File: src/rtl/rtc_seg_monitor.sv
// Receive-side checker for the RTC 7-segment digit buses: decodes BCD time,
// validates codes, range and +1 s stepping, and counts error cycles.
//
// state | meaning
// SYNC  | waiting for a legal, in-range sample to load the reference time
// TRACK | locked; every change must be exactly +1 s from the reference
module rtc_seg_monitor #(
    parameter bit H12     = 1'b0,
    parameter int MAX_GAP = 16
) (
    input  logic        clk,
    input  logic        rst,
    input  logic [6:0]  sl,
    input  logic [6:0]  sm,
    input  logic [6:0]  ml,
    input  logic [6:0]  mm,
    input  logic [6:0]  hl,
    input  logic [6:0]  hm,
    output logic [23:0] time_bcd,
    output logic        locked,
    output logic        err_code,
    output logic        err_range,
    output logic        err_step,
    output logic        err_stall,
    output logic [15:0] err_count
);

    typedef enum logic {SYNC, TRACK} state_t;

    localparam int GW = $clog2(MAX_GAP + 1);

    state_t        state_q, state_d;
    logic [41:0]   s_q;
    logic          s_vld;
    logic [23:0]   ref_q, ref_d, ref_inc, time_d, samp;
    logic [5:0]    bad_bus;
    logic [GW-1:0] gap_q, gap_d;
    logic          code_bad, range_bad, hr_ok;
    logic          e_code, e_range, e_step, e_stall;

    // bit 4 flags an illegal code, bits 3:0 carry the digit
    function automatic logic [4:0] seg_dec(input logic [6:0] seg);
        case (seg)
            7'b1111110: seg_dec = 5'h00;
            7'b0110000: seg_dec = 5'h01;
            7'b1101101: seg_dec = 5'h02;
            7'b1111001: seg_dec = 5'h03;
            7'b0110011: seg_dec = 5'h04;
            7'b1011011: seg_dec = 5'h05;
            7'b1011111: seg_dec = 5'h06;
            7'b1110000: seg_dec = 5'h07;
            7'b1111111: seg_dec = 5'h08;
            7'b1111011: seg_dec = 5'h09;
            default:    seg_dec = 5'h10;
        endcase
    endfunction

    for (genvar i = 0; i < 6; i++) begin : g_dec
        assign {bad_bus[i], samp[4*i +: 4]} = seg_dec(s_q[7*i +: 7]);
    end

    assign code_bad = |bad_bus;

    always_comb begin
        if (H12)
            hr_ok = (samp[23:20] == 4'd0 && samp[19:16] != 4'd0) ||
                    (samp[23:20] == 4'd1 && samp[19:16] <= 4'd2);
        else
            hr_ok = (samp[23:20] <= 4'd1) ||
                    (samp[23:20] == 4'd2 && samp[19:16] <= 4'd3);
    end

    assign range_bad = (samp[7:4] > 4'd5) || (samp[15:12] > 4'd5) || !hr_ok;

    // reference + 1 s with BCD carries
    always_comb begin
        ref_inc = ref_q;
        if (ref_q[3:0] != 4'd9) begin
            ref_inc[3:0] = ref_q[3:0] + 4'd1;
        end else begin
            ref_inc[3:0] = 4'd0;
            if (ref_q[7:4] != 4'd5) begin
                ref_inc[7:4] = ref_q[7:4] + 4'd1;
            end else begin
                ref_inc[7:4] = 4'd0;
                if (ref_q[11:8] != 4'd9) begin
                    ref_inc[11:8] = ref_q[11:8] + 4'd1;
                end else begin
                    ref_inc[11:8] = 4'd0;
                    if (ref_q[15:12] != 4'd5) begin
                        ref_inc[15:12] = ref_q[15:12] + 4'd1;
                    end else begin
                        ref_inc[15:12] = 4'd0;
                        if (H12 && ref_q[23:16] == 8'h12)
                            ref_inc[23:16] = 8'h01;
                        else if (!H12 && ref_q[23:16] == 8'h23)
                            ref_inc[23:16] = 8'h00;
                        else if (ref_q[19:16] == 4'd9)
                            ref_inc[23:16] = {ref_q[23:20] + 4'd1, 4'd0};
                        else
                            ref_inc[19:16] = ref_q[19:16] + 4'd1;
                    end
                end
            end
        end
    end

    always_comb begin
        state_d = state_q;
        ref_d   = ref_q;
        time_d  = time_bcd;
        gap_d   = gap_q;
        e_code  = 1'b0;
        e_range = 1'b0;
        e_step  = 1'b0;
        e_stall = 1'b0;
        if (s_vld) begin
            if (code_bad) begin
                e_code  = 1'b1;
                state_d = SYNC;
                gap_d   = '0;
            end else if (range_bad) begin
                e_range = 1'b1;
                state_d = SYNC;
                gap_d   = '0;
            end else if (state_q == SYNC || samp != ref_q) begin
                e_step  = (state_q == TRACK) && (samp != ref_inc);
                state_d = TRACK;
                ref_d   = samp;
                time_d  = samp;
                gap_d   = '0;
            end else if (gap_q == GW'(MAX_GAP - 1)) begin
                e_stall = 1'b1;
                gap_d   = '0;
            end else begin
                gap_d   = gap_q + 1'b1;
            end
        end
    end

    always_ff @(posedge clk or negedge rst) begin
        if (!rst) begin
            s_q       <= '0;
            s_vld     <= 1'b0;
            state_q   <= SYNC;
            ref_q     <= '0;
            time_bcd  <= '0;
            gap_q     <= '0;
            err_code  <= 1'b0;
            err_range <= 1'b0;
            err_step  <= 1'b0;
            err_stall <= 1'b0;
            err_count <= '0;
        end else begin
            s_q       <= {hm, hl, mm, ml, sm, sl};
            s_vld     <= 1'b1;
            state_q   <= state_d;
            ref_q     <= ref_d;
            time_bcd  <= time_d;
            gap_q     <= gap_d;
            err_code  <= e_code;
            err_range <= e_range;
            err_step  <= e_step;
            err_stall <= e_stall;
            if ((e_code | e_range | e_step | e_stall) && err_count != 16'hFFFF)
                err_count <= err_count + 16'd1;
        end
    end

    assign locked = (state_q == TRACK);

endmodule

File: config.mk
export PLATFORM = ihp-sg13g2
export DESIGN_NAME = rtc_seg_monitor
export DESIGN_NICKNAME = d
export VERILOG_FILES = /design/src/rtl/rtc_seg_monitor.sv
export SDC_FILE = /design/constraint.sdc
export NUM_CORES = 1
export LEC_CHECK = 0
export BUFFER_PORTS_ARGS = -buffer_cell sg13g2_buf_4
export CORE_MARGIN = 20
export CORE_UTILIZATION = 58
export DETAILED_ROUTE_END_ITERATION = 7
export HOLD_SLACK_MARGIN = 0.05
export PLACE_DENSITY_LB_ADDON = 0.2
export SYNTH_ARGS = -nofsm -noshare
export SYNTH_HDL_FRONTEND = slang
export SYNTH_SLANG_ARGS = --single-unit
File: constraint.sdc
create_clock -name clk -period 2.6 [get_ports clk]
set_clock_uncertainty 0.05 [all_clocks]
set_input_delay 0.52 -clock clk [delete_from_list [all_inputs] [get_ports clk]]
set_output_delay 0.52 -clock clk [all_outputs]
set_load 0.01 [all_outputs]
==> results_dict.tcl <==
set metrics [dict create \
    yosys.area.top_type_share_pct 43.4 \
    critical_path_class "flip-flop to flip-flop" \
    crit_chain "nor2b_2, nand3_1, nor4_1, and4_1, mux2_1, a221oi_1, nor4_2, a21o_2, a21o_2, buf_1, or2_1, xnor2_1" \
    first_pass_iters 5 \
    synthTopCellsByArea "dfrbpq_1 (43%), xnor2_1 (5.4%), o21ai_1 (4.0%)" \
    vias 4959 \
    syn_avg_cell_area_um2 15.9 \
    area_delta_synth_final_pct 14.1 \
    powerDensity_nw_per_um2 266 \
    report.final.slew_viol_count 0 \
    hold_violations 0 \
    multi_input_area_um2 5240 \
    crit_path_frequent_cell "a21o_2" \
    grt_remaining_overflow 0 \
    synth_area_um2 10500 \
    cts_tree "built" \
    synth_top_cells_by_count "dfrbpq_1 (93), o21ai_1 (46), nand2_1 (41)" \
    groute.usage.overall_pct 8.98 \
    diodes 0 \
    fill_cells 786 \
    max_freq_mhz 412 \
    synth_seq_cells 93 \
    cts_max_level 4 \
    yosysSeqAreaShare_pct 43.4 \
    endpoint_kind "flip-flop" \
    clk_latency_ns 0.33 \
    outcome "finished, violations left" \
    grt_start_max_net_pins 17 \
    synth_flop_cell "dfrbpq_1" \
    fin_crit_ns 2.43 \
    drive_gt1_share_pct 18.2 \
    yosysMostFrequentCell "dfrbpq_1" \
    vias_per_cell 6.53 \
    yosys.area.top_type "dfrbpq_1" \
    drv_fanout 1 \
    power.total_uw 3190 \
    worstMarginPinSlew_ns 0.416 \
    relSlewSlack_pct 83.4 \
    synth_nets 705 \
    grt_pass1_vias 4956 \
    regArea_um2 4560 \
    dieArea_um2 30500 \
    clockBufferDepth 2 \
    antenna_found_initial 0 \
    fp-row-count 34 \
    drtAntennaViolNets 0 \
    cp_slowest_cell "nor4_1" \
    routed_wl_um 20200 \
    coreArea_um2 17200 \
    place_congestion 0.535 \
    io_pins 89 \
    syn_inst 661 \
    path_clk_slew_ns 0.04 \
    dp_hpwl_um 16400 \
    leakage_uw 0.409 \
    period_share_pct 93.3 \
    cts-root-buf "buf_4" \
    die_w_um 175 \
    stdcell_count 760 \
    cp_max_fo 7 \
    ir_worst_vdd_mv 5.50 \
    taps 0 \
    hold_path.class "primary input to flip-flop" \
    path_delay_family "simple AND/OR/NAND/NOR gates" \
    place_inst 735 \
    violations "max-fanout violations" \
    die_y_um 175 \
    finalSetupViolations 0 \
    yosys_warnings 1 \
    max_stage_delay_ns 0.30 \
    wire_per_inst_um 26.6 \
    port_buffers 88 \
    cts_buffers 17 \
    initial_core_util_pct 61.0 \
    grt_pass1_wl_um 32100 \
    clock_sinks 93 \
    final_nets 803 \
    drtIter0Drc 348 \
    cp.required_ns 2.75 \
    tns_ns 0 \
    synth_cell_types 36 \
    worstPathArrival_ns 2.58 \
    rsz0062_at_grt "false" \
    worstSetupStartpointType "flip-flop" \
    drc 0 \
    drv_cap 0 \
    crit_buf_inv 1 \
]
[report_power, final]
group / switching [uW] / internal [uW]
combinational: 140 / 160
sequential: 61.1 / 2020
clock: 344 / 467
[flip-flops by register name, summed over array words and instances, names as in the netlist]
register / count
s_vld: 1
ref_q: 24
err_range: 1
err_step: 1
err_code: 1
err_count: 16
err_stall: 1
s_q: 42
locked: 1
gap_q: 5
[routing by layer]
metal,global-route usage [%],routed length [um],vias to the layer above
Metal1,-,-,2545
Metal2,22.2,10200,2224
Metal3,14.3,9140,186
Metal4,0.369,907,4
Metal5,0,12,-
[timing repair]
action	in CTS	in global routing
setup buffers	0	5
hold buffers	0	0
endpoints found under the hold margin	0	0
resized for setup	0	1
setup endpoints to repair	0	7
[cells in the final DEF (no fill, tap or decap), types with 25 or more instances in the layout]
cell / count
nor2b_1: 32
dfrbpq_1: 93
o21ai_1: 46
nor3_1: 26
inv_1: 35
xnor2_1: 39
buf_4: 92
nand3_1: 31
buf_1: 35
and2_1: 25
nand2_1: 41
nor2_1: 38
[metrics by stage]
stage               utilization (%)  worst slack (ns)  hold slack [ns]  cell area [um2]
floorplan                         -             0.523            0.207            10500
global placement               66.9             0.225            0.215            11500
finish                         69.6             0.174            0.223            12000
global route                   69.6            0.0558            0.188            12000
detailed placement             66.9             0.133            0.218            11500
CTS                            69.2             0.101            0.207            11900
[final timing paths]
| kind | endpoint | start | depth (start not counted) | slack [ns] |
|---|---|---|---|---|
| min in group asynchronous | err_count[0] | rst | 1 | 0.36 |
| hold reg to reg | gap_q[4] | gap_q[4] | 1 | 0.23 |
| hold / removal | s_q[10] | sm[3] | 1 | 0.22 |
| setup reg to reg | err_count[8] | ref_q[3] | 12 | 0.17 |
| setup / recovery | err_count[8] | ref_q[3] | 12 | 0.17 |
| max in group asynchronous | s_q[7] | rst | 4 | 1.49 |
[final cells by class]
class                   instances  area share (%)
clock inverters                 3           0.136
repair buffers                128            13.3
flip-flops and latches         93            38.0
tie cells                       1          0.0606
multi-input cells             486            43.8
clock buffers                  17            3.27
inverters                      32            1.45
[kinds of logic after synthesis]
group | share of synthesized area, %
flops | 43.4
mux | 2.59
xor+xnor | 8.71
buf+inv | 6.64
other cells | 0.0691
simple gates | 29.4
compound gates | 9.21
Power figures use the tool's default switching activity.
